[src/rtl/signed_seq_divider_if.sv]
// Handshake and operand/result bundle for the signed sequential divider.
// The master side issues start with the operands and receives the results;
// the slave side is the divider itself.
interface signed_seq_divider_if #(
    parameter int WIDTH = 4
);
    logic                   start;
    logic [2*WIDTH-1:0]     dividend;
    logic [WIDTH-1:0]       divisor;
    logic                   busy;
    logic                   done;
    logic [WIDTH-1:0]       quotient;
    logic [WIDTH-1:0]       remainder;
    logic                   ovf;
    logic                   dbz;

    modport master (
        output start, dividend, divisor,
        input  busy, done, quotient, remainder, ovf, dbz
    );

    modport slave (
        input  start, dividend, divisor,
        output busy, done, quotient, remainder, ovf, dbz
    );
endinterface

[src/rtl/signed_seq_divider.sv]
// Iterative signed divider: a 2*WIDTH-bit two's-complement dividend divided
// by a WIDTH-bit two's-complement divisor, giving WIDTH-bit quotient and
// remainder. Works on magnitudes with radix-2 restoring division, one
// quotient bit per clock, then applies signs in a final fix-up cycle.
// Optional macro SDIV_SAT_EN: when defined, an overflowing quotient
// saturates to the signed WIDTH-bit limit; otherwise it wraps to the low
// WIDTH bits of the true quotient.
module signed_seq_divider #(
    parameter int WIDTH = 4
) (
    input  logic                    clk,
    input  logic                    rst,
    signed_seq_divider_if.slave     bus
);

    localparam int DW = 2 * WIDTH;
    localparam int CW = $clog2(DW);

    localparam logic [1:0] ST_IDLE = 2'd0;
    localparam logic [1:0] ST_CALC = 2'd1;
    localparam logic [1:0] ST_FIX  = 2'd2;

    localparam logic [DW-1:0] POS_LIMIT = DW'((1 << (WIDTH - 1)) - 1);
    localparam logic [DW-1:0] NEG_LIMIT = DW'(1 << (WIDTH - 1));

    logic [1:0]         r_state;
    logic [CW-1:0]      r_count;
    logic [DW-1:0]      r_ddQ;
    logic [WIDTH-1:0]   r_rem;
    logic [WIDTH-1:0]   r_dvAbs;
    logic               r_signQ;
    logic               r_signR;
    logic               r_dbzPending;
    logic               r_busy;
    logic               r_done;
    logic [WIDTH-1:0]   r_quotient;
    logic [WIDTH-1:0]   r_remainder;
    logic               r_ovf;
    logic               r_dbz;

    logic [DW-1:0]      w_ddAbs;
    logic [WIDTH-1:0]   w_dvAbs;
    logic               w_accept;
    logic               w_lastIter;
    logic [WIDTH:0]     w_shift;
    logic               w_geq;
    logic [WIDTH-1:0]   w_diff;
    logic [WIDTH-1:0]   w_remNext;
    logic               w_ovf;
    logic [WIDTH-1:0]   w_qWrap;
    logic [WIDTH-1:0]   w_qFinal;
    logic [WIDTH-1:0]   w_rSigned;

    assign w_ddAbs    = bus.dividend[DW-1] ? -bus.dividend : bus.dividend;
    assign w_dvAbs    = bus.divisor[WIDTH-1] ? -bus.divisor : bus.divisor;
    assign w_accept   = (r_state == ST_IDLE) && bus.start;
    assign w_lastIter = (r_count == CW'(DW - 1));

    // The partial remainder never exceeds |divisor| <= 2^(WIDTH-1), so after
    // shifting in the next dividend bit it fits in WIDTH+1 bits, and the
    // restored or reduced value fits back into WIDTH bits.
    assign w_shift   = {r_rem, r_ddQ[DW-1]};
    assign w_geq     = (w_shift >= {1'b0, r_dvAbs});
    assign w_diff    = w_shift[WIDTH-1:0] - r_dvAbs;
    assign w_remNext = w_geq ? w_diff : w_shift[WIDTH-1:0];

    // Once all bits are processed r_ddQ holds the quotient magnitude and
    // r_rem the remainder magnitude. A negative quotient may reach
    // -2^(WIDTH-1), a positive one only 2^(WIDTH-1)-1.
    assign w_ovf     = r_signQ ? (r_ddQ > NEG_LIMIT) : (r_ddQ > POS_LIMIT);
    assign w_qWrap   = r_signQ ? -r_ddQ[WIDTH-1:0] : r_ddQ[WIDTH-1:0];
    assign w_rSigned = r_signR ? -r_rem : r_rem;

`ifdef SDIV_SAT_EN
    logic [WIDTH-1:0]   w_qSat;

    assign w_qSat   = r_signQ ? {1'b1, {(WIDTH-1){1'b0}}} : {1'b0, {(WIDTH-1){1'b1}}};
    assign w_qFinal = w_ovf ? w_qSat : w_qWrap;
`else
    assign w_qFinal = w_qWrap;
`endif

    // Sequencing: accept a request in IDLE, walk through 2*WIDTH iterations,
    // then spend one cycle fixing up signs before returning to IDLE.
    always_ff @(posedge clk) begin
        if (rst) begin
            r_state <= ST_IDLE;
            r_count <= '0;
            r_busy  <= 1'b0;
            r_done  <= 1'b0;
        end else begin
            r_done <= 1'b0;
            case (r_state)
                ST_IDLE: begin
                    if (bus.start) begin
                        r_count <= '0;
                        r_busy  <= 1'b1;
                        r_state <= ST_CALC;
                    end
                end
                ST_CALC: begin
                    r_count <= r_count + 1'b1;
                    if (w_lastIter) begin
                        r_state <= ST_FIX;
                    end
                end
                ST_FIX: begin
                    r_done  <= 1'b1;
                    r_busy  <= 1'b0;
                    r_state <= ST_IDLE;
                end
                default: begin
                    r_state <= ST_IDLE;
                end
            endcase
        end
    end

    // Operand capture on acceptance and one restoring step per CALC cycle;
    // quotient bits shift into the vacated low end of the dividend register.
    always_ff @(posedge clk) begin
        if (rst) begin
            r_ddQ        <= '0;
            r_rem        <= '0;
            r_dvAbs      <= '0;
            r_signQ      <= 1'b0;
            r_signR      <= 1'b0;
            r_dbzPending <= 1'b0;
        end else if (w_accept) begin
            r_ddQ        <= w_ddAbs;
            r_rem        <= '0;
            r_dvAbs      <= w_dvAbs;
            r_signQ      <= bus.dividend[DW-1] ^ bus.divisor[WIDTH-1];
            r_signR      <= bus.dividend[DW-1];
            r_dbzPending <= (bus.divisor == '0);
        end else if (r_state == ST_CALC) begin
            r_rem <= w_remNext;
            r_ddQ <= {r_ddQ[DW-2:0], w_geq};
        end
    end

    // Result registers update only in the fix-up cycle and otherwise hold,
    // so the last result stays visible until the next one or a reset.
    always_ff @(posedge clk) begin
        if (rst) begin
            r_quotient  <= '0;
            r_remainder <= '0;
            r_ovf       <= 1'b0;
            r_dbz       <= 1'b0;
        end else if (r_state == ST_FIX) begin
            if (r_dbzPending) begin
                r_quotient  <= '0;
                r_remainder <= '0;
                r_ovf       <= 1'b0;
                r_dbz       <= 1'b1;
            end else begin
                r_quotient  <= w_qFinal;
                r_remainder <= w_rSigned;
                r_ovf       <= w_ovf;
                r_dbz       <= 1'b0;
            end
        end
    end

    assign bus.busy      = r_busy;
    assign bus.done      = r_done;
    assign bus.quotient  = r_quotient;
    assign bus.remainder = r_remainder;
    assign bus.ovf       = r_ovf;
    assign bus.dbz       = r_dbz;

endmodule

[src/flat_wrapper.sv]
// flat-port wrapper written by rule: the top's interface ports become plain ports
module signed_seq_divider_flat 
#(
    parameter int WIDTH = 4
)
  (clk, rst, bus_start, bus_dividend, bus_divisor, bus_busy, bus_done, bus_quotient, bus_remainder, bus_ovf, bus_dbz);
  signed_seq_divider_if #(.WIDTH(WIDTH)) bus_i ();
  input  logic clk;
  input  logic rst;
  input wire logic [$bits(bus_i.start)-1:0] bus_start;
  input wire logic [$bits(bus_i.dividend)-1:0] bus_dividend;
  input wire logic [$bits(bus_i.divisor)-1:0] bus_divisor;
  output wire logic [$bits(bus_i.busy)-1:0] bus_busy;
  output wire logic [$bits(bus_i.done)-1:0] bus_done;
  output wire logic [$bits(bus_i.quotient)-1:0] bus_quotient;
  output wire logic [$bits(bus_i.remainder)-1:0] bus_remainder;
  output wire logic [$bits(bus_i.ovf)-1:0] bus_ovf;
  output wire logic [$bits(bus_i.dbz)-1:0] bus_dbz;
  assign bus_i.start = bus_start;
  assign bus_i.dividend = bus_dividend;
  assign bus_i.divisor = bus_divisor;
  assign bus_busy = bus_i.busy;
  assign bus_done = bus_i.done;
  assign bus_quotient = bus_i.quotient;
  assign bus_remainder = bus_i.remainder;
  assign bus_ovf = bus_i.ovf;
  assign bus_dbz = bus_i.dbz;
  signed_seq_divider #(.WIDTH(WIDTH)) u_core (.clk(clk), .rst(rst), .bus(bus_i));
endmodule
[config.mk]
export PLATFORM = ihp-sg13g2
export DESIGN_NAME = signed_seq_divider_flat
export DESIGN_NICKNAME = d
export VERILOG_FILES = /design/src/rtl/signed_seq_divider_if.sv /design/src/rtl/signed_seq_divider.sv /design/src/flat_wrapper.sv
export SDC_FILE = /design/constraint.sdc
export NUM_CORES = 1
export LEC_CHECK = 0
export BUFFER_PORTS_ARGS = -buffer_cell sg13g2_buf_1
export CAP_MARGIN = 20
export CORE_MARGIN = 20
export CORE_UTILIZATION = 28
export DETAILED_ROUTE_END_ITERATION = 8
export GPL_ROUTABILITY_DRIVEN = 0
export SETUP_SLACK_MARGIN = 0.5
export SYNTH_ARGS = -nofsm -noshare
export SYNTH_HDL_FRONTEND = slang
export SYNTH_SLANG_ARGS = --single-unit
[constraint.sdc]
create_clock -name clk -period 1.85 [get_ports clk]
set_input_delay 0.0925 -clock clk [delete_from_list [all_inputs] [get_ports clk]]
set_output_delay 0.0925 -clock clk [all_outputs]
set_load 0.01 [all_outputs]
[ihp-sg13g2_excerpts/config.mk]
# From ihp-sg13g2/config.mk (excerpt)
# A value set with ?= is a default, which the design's own settings replace.
export DONT_USE_CELLS += \
sg13g2_lgcp_1 \
sg13g2_sighold \
sg13g2_slgcp_1 \
sg13g2_dfrbp_2
export IO_PLACER_V ?= Metal2
export IO_PLACER_H ?= Metal3
export CORE_MARGIN ?= 17.5
export PLACE_DENSITY ?= 0.65
export MIN_ROUTING_LAYER    ?= Metal2
export MAX_ROUTING_LAYER    ?= Metal5
[ihp-sg13g2_excerpts/tech.lef]
# From ihp-sg13g2/lef/sg13g2_tech.lef (excerpt)
LAYER Metal1
  TYPE ROUTING ;
  DIRECTION HORIZONTAL ;
  PITCH 0.42 ;
  WIDTH 0.16 ;
END Metal1
LAYER Metal2
  TYPE ROUTING ;
  DIRECTION VERTICAL ;
  PITCH 0.48 ;
  WIDTH 0.20 ;
END Metal2
LAYER Metal3
  TYPE ROUTING ;
  DIRECTION HORIZONTAL ;
  PITCH 0.42 ;
  WIDTH 0.20 ;
END Metal3
LAYER Metal4
  TYPE ROUTING ;
  DIRECTION VERTICAL ;
  PITCH 0.48 ;
  WIDTH 0.20 ;
END Metal4
LAYER Metal5
  TYPE ROUTING ;
  DIRECTION HORIZONTAL ;
  PITCH 0.42 ;
  WIDTH 0.20 ;
END Metal5
# From ihp-sg13g2/lef/sg13g2_stdcell.lef (excerpt)
SITE CoreSite
  CLASS CORE ;
  SIZE 0.48 BY 3.78 ;
END CoreSite
[ihp-sg13g2_excerpts/setRC.tcl]
# From ihp-sg13g2/setRC.tcl (excerpt)
# kohm/um and pF/um, for estimates until the routed wires are extracted.
set_layer_rc -layer Metal2 -resistance 2.53519E-03 -capacitance 1.69121E-04
set_layer_rc -layer Metal3 -resistance 1.54329E-03 -capacitance 1.82832E-04
set_layer_rc -layer Metal4 -resistance 6.31424E-04 -capacitance 1.66454E-04
set_layer_rc -layer Metal5 -resistance 6.84051E-04 -capacitance 8.57431E-05
set_wire_rc -signal -resistance 2.07259E-03 -capacitance 1.73072E-04
set_wire_rc -clock -resistance 2.48603E-03 -capacitance 1.44812E-04
[ihp-sg13g2_excerpts/cells.lib]
/* Excerpt of the cell library that the flow read, with its values unchanged. It holds, for a
   selection of cell families, the type with the most total area after synthesis of run 1. Some
   cells of the worst setup path after layout of run 1 are included. Some of that path's arcs have
   their delay table, with only the index points near the path's slews and loads. Of an arc's
   conditions, only those that set its delay on the path are kept. The other tables are samples, cut
   to their first index points. Other cells, attributes and tables are omitted. */
/* ihp-sg13g2/lib/sg13g2_stdcell_typ_1p20V_25C.lib */
library (sg13g2_stdcell_typ_1p20V_25C) {
  delay_model : table_lookup;
  capacitive_load_unit (1,pf);
  leakage_power_unit : "1pW";
  time_unit : "1ns";
  voltage_unit : "1V";
  nom_temperature : 25;
  nom_voltage : 1.2;
  operating_conditions (sg13g2_stdcell_typ_1p20V_25C) {
    process : 1;
    temperature : 25;
    voltage : 1.2;
  }
  lu_table_template (TIMING_DELAY_7x7ds1) {
    variable_1 : input_net_transition;
    variable_2 : total_output_net_capacitance;
  }
  power_lut_template (passive_POWER_7x1ds1) {
    variable_1 : input_transition_time;
  }
  cell (sg13g2_a21oi_1) {
    area : 9.072;
    cell_leakage_power : 114.477;
    pin (Y) {
      direction : "output";
      function : "!((A1*A2)+B1)";
    }
    pin (A1) {
      direction : "input";
      capacitance : 0.00301392;
    }
    pin (A2) {
      direction : "input";
      capacitance : 0.00304949;
    }
    pin (B1) {
      direction : "input";
      capacitance : 0.00287829;
    }
  }
  cell (sg13g2_a22oi_1) {
    area : 10.8486;
    pin (Y) {
      direction : "output";
      function : "!((A1*A2)+(B1*B2))";
      timing () {
        related_pin : "B1";
        timing_sense : negative_unate;
        timing_type : combinational;
        when : "(A1 * !A2)";
        cell_fall (TIMING_DELAY_7x7ds1) {
          index_1 ("0.174, 0.3294");
          index_2 ("0.001, 0.0234");
          values ( \
            "0.0807496, 0.201356", \
            "0.101953, 0.253105" \
          );
        }
      }
    }
    pin (A1) {
      direction : "input";
      capacitance : 0.00310361;
    }
    pin (A2) {
      direction : "input";
      capacitance : 0.00309569;
    }
    pin (B1) {
      direction : "input";
      capacitance : 0.00303787;
    }
    pin (B2) {
      direction : "input";
      capacitance : 0.00301539;
    }
  }
  cell (sg13g2_buf_1) {
    area : 7.2576;
    pin (X) {
      direction : "output";
      function : "A";
      timing () {
        related_pin : "A";
        timing_sense : positive_unate;
        timing_type : combinational;
        cell_fall (TIMING_DELAY_7x7ds1) {
          index_1 ("0.0186, 0.0966");
          index_2 ("0.001, 0.0234, 0.039");
          values ( \
            "0.0526983, 0.107891, 0.142774", \
            "0.0854813, 0.142136, 0.177085" \
          );
        }
      }
    }
    pin (A) {
      direction : "input";
      capacitance : 0.00226339;
    }
  }
  cell (sg13g2_dfrbpq_1) {
    area : 48.9888;
    cell_leakage_power : 510.516;
    pin (Q) {
      direction : "output";
      function : "IQ";
    }
    pin (CLK) {
      direction : "input";
      capacitance : 0.00276968;
      internal_power () {
        rise_power (passive_POWER_7x1ds1) {
          index_1 ("0.0186, 0.0966");
          values ( \
            "0.0110468, 0.0106605" \
          );
        }
      }
    }
    pin (D) {
      direction : "input";
      capacitance : 0.00141962;
    }
    pin (RESET_B) {
      direction : "input";
      capacitance : 0.00508666;
    }
    ff (IQ,IQN) {
      clear : "RESET_B'";
      clocked_on : "CLK";
      next_state : "D";
    }
  }
  cell (sg13g2_nand2_1) {
    area : 7.2576;
    cell_leakage_power : 81.2456;
    pin (Y) {
      direction : "output";
      function : "!(A*B)";
    }
    pin (A) {
      direction : "input";
      capacitance : 0.00288593;
    }
    pin (B) {
      direction : "input";
      capacitance : 0.00297812;
    }
  }
  cell (sg13g2_nand2_2) {
    area : 10.8864;
    pin (Y) {
      direction : "output";
      function : "!(A*B)";
      timing () {
        related_pin : "B";
        timing_sense : negative_unate;
        timing_type : combinational;
        cell_fall (TIMING_DELAY_7x7ds1) {
          index_1 ("0.174, 0.3294");
          index_2 ("0.001, 0.0468");
          values ( \
            "0.0707263, 0.201703", \
            "0.0874377, 0.253501" \
          );
        }
      }
    }
    pin (A) {
      direction : "input";
      capacitance : 0.00559162;
    }
    pin (B) {
      direction : "input";
      capacitance : 0.00571313;
    }
  }
  cell (sg13g2_nor2_1) {
    area : 7.2576;
    pin (Y) {
      direction : "output";
      function : "!(A+B)";
      timing () {
        related_pin : "B";
        timing_sense : negative_unate;
        timing_type : combinational;
        cell_rise (TIMING_DELAY_7x7ds1) {
          index_1 ("0.0186, 0.0966");
          index_2 ("0.001, 0.0234, 0.039");
          values ( \
            "0.0354437, 0.167884, 0.257977", \
            "0.0583183, 0.203188, 0.293381" \
          );
        }
      }
    }
    pin (A) {
      direction : "input";
      capacitance : 0.00304068;
    }
    pin (B) {
      direction : "input";
      capacitance : 0.00291906;
    }
  }
  cell (sg13g2_o21ai_1) {
    area : 9.072;
    cell_leakage_power : 126.64;
    pin (Y) {
      direction : "output";
      function : "!((A1+A2)*B1)";
    }
    pin (A1) {
      direction : "input";
      capacitance : 0.00337155;
    }
    pin (A2) {
      direction : "input";
      capacitance : 0.0033406;
    }
    pin (B1) {
      direction : "input";
      capacitance : 0.00320963;
    }
  }
  cell (sg13g2_xnor2_1) {
    area : 14.5152;
    cell_leakage_power : 194.767;
    pin (Y) {
      direction : "output";
      function : "!(A^B)";
    }
    pin (A) {
      direction : "input";
      capacitance : 0.00562179;
    }
    pin (B) {
      direction : "input";
      capacitance : 0.00508831;
    }
  }
}
# == Cells and area after synthesis of run 1, for the excerpt's cell types ==
# synth_cell_usage
cell_type,n,area_um2
dfrbpq_1,36,1763.6
nand2_1,30,217.7
a21oi_1,23,208.7
o21ai_1,19,172.4
xnor2_1,10,145.2
nor2_1,19,137.9
buf_1,10,72.6
a22oi_1,5,54.2
nand2_2,1,10.9
types not in the excerpt (22),82,852.8
all cells,235,3635.9

# == Cell delays on the worst setup path of the routed design of run 1 ==
# Extracted parasitics: loads include the wires, and delays are computed at the effective capacitance, not at the whole load.
# layout_launch
kind,register -> register
launch_clock_arrival_ns,0.2230
# layout_arcs
cell_type,pins,edge_in_out,wire_delay_in_ns,input_transition_ns,load_pF,arc_delay_ns
dfrbpq_1,CLK->Q,rise->fall,0.0000,0.0399,0.0154,0.1998
nor2b_1,A->Y,fall->rise,0.0001,0.0554,0.0196,0.1612
nand2_2,B->Y,rise->fall,0.0003,0.1779,0.0197,0.1249
buf_1,A->X,fall->fall,0.0001,0.0850,0.0336,0.1594
nor4_1,D->Y,fall->rise,0.0008,0.1097,0.0123,0.2358
a22oi_1,B1->Y,rise->fall,0.0002,0.2594,0.0038,0.1097
nor2_1,B->Y,fall->rise,0.0000,0.0801,0.0026,0.0636
# layout_path_end
arrival_ns,1.2789
required_time_ns,1.9527
setup_slack_ns,0.6738

==> flow_metrics.tcl, run 1 <==
set metrics [dict create \
    avgViaCountPerCell 5.56 \
    holdWs_ps 79.5 \
    clock_sinks 36 \
    synth_cell_types 31 \
    wl_per_cell_microns 20.7 \
    antenna_found_initial 0 \
    clk_latency_ps 220 \
    io_buffers 26 \
    worstReg2RegStart "u_core.r_state[0]" \
    wl_metal2_microns 3480 \
    antennaDiodeCount 0 \
    status "finished, final reports clean" \
    endpoint_kind "register" \
    seqCellArea_sq_um 1760 \
    grt_use_metal2 0.0980 \
    seq_area_frac_synth 0.485 \
    cts_hold_buf 0 \
    drv_slew 0 \
    path_class "reg2reg" \
    ys_ff_latch 36 \
    taps 0 \
    nFillCells 847 \
    ys_warn_count 1 \
    dieWidth_microns 154 \
    grt_util_metal4 0 \
    final_util 0.340 \
    ios 27 \
    leakagePower_nw 521 \
    rows 29 \
    cts_root_buffer "buf_4" \
    wl_metal3_microns 2900 \
    top_usage_layer "Metal2" \
    dp.cells 297 \
    clockBufferDepth 2 \
    dp_hpwl_microns 5080 \
    htreeDepth 3 \
    cp-startpoint "u_core.r_state[0]" \
    instances_no_fill 311 \
    grt_max_degree 9 \
    core-area_sq_um 12500 \
    layout.nets 324 \
    overflow 0 \
    layout-drive-gt1-share 0.0547 \
    hp-start "bus_divisor[0]" \
    die_h_microns 154 \
    tightestPinTransition_ps 259 \
    dr_wl_metal4_microns 58 \
    pre_cts_ws_ps 595 \
    post-route-drc-count 0 \
    rsz0062_at_grt "false" \
    die_area_sq_um 23700 \
    p_per_area_nw_per_um2 387 \
    post-route-period-util 0.636 \
    cts-buffers-inserted 9 \
    cap_violations 0 \
    skew_ps 3.79 \
    hp-class "in2reg" \
    max_freq_mhz 850 \
    routed_wl_microns 6430 \
    multi_input_area_sq_um 1710 \
    drtIter0Drc 73 \
    synthTopCellsByArea "dfrbpq_1 (49%), nand2_1 (6.0%), a21oi_1 (5.7%)" \
    fin_crit_ps 1180 \
    syn-instance-count 235 \
    drt-pass1-iter-count 4 \
    area_delta_synth_final_pct 16.8 \
    grt_usage 0.0393 \
    ys.flop_type "dfrbpq_1" \
    cp.required_ps 1950 \
    grt_pass1_wl_microns 10600 \
    startpoint_type "register" \
    drv_fanout 0 \
    relSlewSlack 0.897 \
    hold_viol_final 0 \
    grt_pass1_vias 1754 \
    vias 1728 \
    ant_nets 0 \
    worstPathArrival_ps 1280 \
    mappedNetlistArea_sq_um 3640 \
    fin_ws_ps 674 \
    fin_setup_tns_ps 0 \
    cts_tree "built" \
    ir_drop_mv 6.00 \
    netlist.area_leader.share 0.485 \
    finalSetupViolations 0 \
    grt_use_metal3 0.0632 \
    synth_area_per_cell_sq_um 15.5 \
    clk_transition_reported_paths_ps 40 \
    cp_max_fo 7 \
    start_util 0.292 \
    synth.largest_area_cell "dfrbpq_1" \
]
routing by layer:
metal,vias up,part of all wire
Metal2,758,0.54
Metal5,-,0
Metal4,0,0.0090
Metal1,950,-
Metal3,20,0.45
final timing paths:
path / to / slack [ps] / cells after the start
min reg2reg: u_core.bus.quotient[1] / 280 / 2
min: u_core.r_dvAbs[0] / 80 / 3
max reg2reg: u_core.r_dbzPending / 670 / 6
max: u_core.r_dbzPending / 670 / 6
logic make-up after synthesis:
family | Yosys count | share of synthesized area
buffers and inverters | 24 | 0.0419
other | 1 | 0.00200
muxes | 3 | 0.0150
and+or+nand+nor | 103 | 0.253
DFF | 36 | 0.485
xor gates and xnor gates | 16 | 0.0639
AOI/OAI and AO/OA | 52 | 0.139
report_power, final:
part           total (W)  switching [W]  internal (W)
clock           0.000365       0.000180      0.000184
sequential       0.00111      0.0000229       0.00109
combinational   0.000165      0.0000988     0.0000658
state kept, by name, indices dropped and copies added (netlist names):
name and cells:
u_core.r_count 3, u_core.r_rem 4, u_core.r_ddQ 8, u_core.bus.ovf 1, u_core.r_signQ 1, u_core.bus.quotient 4, u_core.r_signR 1, u_core.bus.done 1
u_core.r_state 2, u_core.r_dbzPending 1, u_core.bus.busy 1, u_core.r_dvAbs 4, u_core.bus.dbz 1, u_core.bus.remainder 4
cell type report:
class,count,share of cell area
clock buffer,9,0.0308
inverter,13,0.0167
tie,36,0.0615
timing repair buffer,39,0.0671
sequential,36,0.415
multi-input combinational,174,0.403
clock inverter,4,0.00513
worst max-delay path, cell delays in order, from the launching register on:
cell and delay [ps]:
dfrbpq_1 200, nor2b_1 160, nand2_2 120, buf_1 160, nor4_1 240, a22oi_1 110, nor2_1 60
cells in the mapped netlist, types with 6 or more instances:
cell / instances
xnor2_1: 10
a21oi_1: 23
nor2b_1: 6
nand2_1: 30
nand3_1: 9
dfrbpq_1: 36
nand4_1: 6
nor3_1: 8
nand2b_1: 8
xor2_1: 6
nor2_1: 19
inv_1: 13
o21ai_1: 19
buf_1: 10
per-stage QoR:
step	total power (W)	area, sq um
after CTS	0.00165	4240
after detailed placement	0.00129	4080
final	0.00164	4250
after global routing	0.00171	4250
after floorplan	0.00124	3890
after global placement	0.00128	4080
what timing repair did:
action,in CTS,in global routing
hold endpoints to repair,0,0
gates resized for setup,0,0
setup buffers,0,1
setup endpoints to repair,0,3
placed cells by master (no fill, tap or decap), types with 3 or more instances in the layout:
master,Yosys,layout
nand4_1,6,6
buf_1,10,38
dfrbpq_1,36,36
xor2_1,6,6
o21ai_1,19,19
a21oi_1,23,23
a22oi_1,5,5
mux2_1,3,3
nand2_1,30,30
nand2b_1,8,8
nor2b_1,6,6
nor3_1,8,8
tiehi,1,36
nand3_1,9,9
buf_4,0,9
or4_1,3,3
a221oi_1,3,3
inv_1,13,17
nor2_1,19,19
xnor2_1,10,10
Power figures use the tool's default switching activity.
==> run 2, diff against run 1 <==
- clock period: 1.85 -> 1 ns (I/O delays scaled with it)
==> run 2 against run 1 <==
Compared with the run above:
- utilization rose by 8.3 points
- register-to-register slack got worse by 670 ps
- hold slack got worse by 35 ps
- global-route usage rose by 0.44 points
- total power rose by 100%
- non-clock buffer count rose by 51
- final cell count rose by 17%
- wire length rose by 15%
- largest cell class is now multi-input gates
- highest routed layer unchanged
==> flow_metrics.tcl, run 2 (same netlist as run 1, synthesis figures left out) <==
set metrics [dict create \
    endpoint_kind "register" \
    clock_sinks 36 \
    cts-buffers-inserted 9 \
    hold_depth 3 \
    layout_common_cells "buf_1 (57), tiehi (36), dfrbpq_1 (23), o21ai_1 (19), buf_8 (18)" \
    cap_violations 0 \
    r2r-end "u_core.r_rem[2]" \
    status "finished, final reports clean" \
    startpoint_type "register" \
    fin_crit_ps 995 \
    worstPathArrival_ps 1110 \
    drtIter0Drc 68 \
    grt_pass1_vias 1959 \
    overflow 0 \
    core-area_sq_um 12500 \
    antennaDiodeCount 0 \
    dr_wl_metal4_microns 40 \
    final_common_cell "buf_1" \
    cts_root_buffer "buf_4" \
    drv_fanout 0 \
    grt_usage 0.0436 \
    clockBufferDepth 2 \
    post-route-drc-count 0 \
    largest_reg_flops 8 \
    path_class "reg2reg" \
    slowest_delay_ps 200 \
    routed_wl_microns 7410 \
    post-route-period-util 0.995 \
    ios 27 \
    hp-class "in2reg" \
    vias 1911 \
    drv_slew 0 \
    cts_tree "built" \
    wl_per_cell_microns 20.3 \
    finalSetupViolations 0 \
    rr_worst_depth 6 \
    min_to "u_core.r_dvAbs[0]" \
    regMostFlops "u_core.r_ddQ" \
    layout.nets 375 \
    htreeDepth 3 \
    drt-pass1-iter-count 4 \
    clk_transition_reported_paths_ps 40 \
    area_delta_synth_final_pct 45.2 \
    worstPathCellList "nor2b_1 -> nor3_2 -> a221oi_1 -> buf_2 -> and4_1 -> nor3_2" \
    antenna_found_initial 0 \
    cp_max_fo 7 \
    leakagePower_nw 477 \
    slowest_stage "dfrbpq_2" \
    hp-start "bus_divisor[0]" \
    io_buffers 26 \
    layout-drive-gt1-share 0.326 \
    final_util 0.423 \
    dieWidth_microns 154 \
    worstReg2RegStart "u_core.r_rem[1]" \
    tightestPinTransition_ps 196 \
    wl_metal2_microns 4150 \
    ant_nets 0 \
    grt_pass1_wl_microns 11600 \
    instances_no_fill 365 \
    p_per_area_nw_per_um2 623 \
    relSlewSlack 0.922 \
    avgViaCountPerCell 5.24 \
    rsz0062_at_grt "true" \
    fin_setup_tns_ps 0 \
    ir_drop_mv 4.89 \
    dp.cells 314 \
    wl_metal3_microns 3210 \
    cp.required_ps 1120 \
    dp_hpwl_microns 5510 \
    taps 0 \
    start_util 0.292 \
    cp-startpoint "u_core.r_rem[1]" \
    skew_ps 7.16 \
    r2r_slack_ps 5 \
    max_freq_mhz 1010 \
    hold_viol_final 0 \
    grt_max_degree 9 \
    die_area_sq_um 23700 \
    rows 29 \
    cp_common_cell "nor3_2" \
    die_h_microns 154 \
    clk_latency_ps 230 \
]
run 2: timing repair:
| item | 4_1_cts | 5_1_grt |
|---|---|---|
| hold buffers | 0 | 0 |
| resized for setup | 54 | 34 |
| setup buffers | 29 | 6 |
| endpoints found under the setup margin | 48 | 48 |
| endpoints found under the hold margin | 0 | 0 |
| pin swaps | 13 | 25 |
run 2: worst max-delay path by stage:
stage                 endpoint  cells past startpoint
5_1_grt        u_core.r_rem[0]                      6
4_1_cts        u_core.r_rem[0]                      6
3_5_place_dp   u_core.r_ddQ[2]                      7
3_3_place_gp   u_core.r_ddQ[0]                      6
6_report       u_core.r_rem[2]                      6
2_1_floorplan  u_core.r_rem[1]                      5
run 2: report_power, final:
part	internal, W	switching (W)
clock network	0.000375	0.000354
registers	0.00202	0.0000402
logic	0.000246	0.000247
total	0.00264	0.000642
run 2: layout make-up:
type / instances / area (sq um)
Multi-Input combinational cell: 174 / 1960
Clock buffer: 12 / 152
Sequential cell: 36 / 1790
Fill cell: 794 / 7190
Inverter: 13 / 72.6
Clock inverter: 4 / 21.8
Timing Repair Buffer: 90 / 1020
Tie cell: 36 / 261
run 2: through the flow:
| stage | power (W) | worst slack, ps | instance area (sq um) | hold slack [ps] |
|---|---|---|---|---|
| after floorplan | 0.00236 | -23.5 | 4140 | 112 |
| after global placement | 0.00243 | 37.9 | 4360 | 268 |
| after detailed placement | 0.00244 | 23.1 | 4360 | 274 |
| after CTS | 0.00326 | 15.3 | 5070 | 29.0 |
| after global routing | 0.00341 | -36.5 | 5280 | 29.6 |
| final | 0.00329 | 5.02 | 5280 | 44.8 |
run 2: routing by layer:
layer / global-route usage / up-vias / share of wire
Metal1: - / 1059 / -
Metal4: 0 / 0 / 0.0054
Metal2: 0.111 / 832 / 0.56
Metal5: 0 / - / 0
Metal3: 0.0686 / 20 / 0.43
run 2: critical path: cells and delay by family (launching register included):
kind | cells | cell delay [ps]
AND/OR/NAND/NOR | 4 | 390
buffers and inverters | 1 | 150
flip-flops | 1 | 200
AO/OA/AOI/OAI | 1 | 130
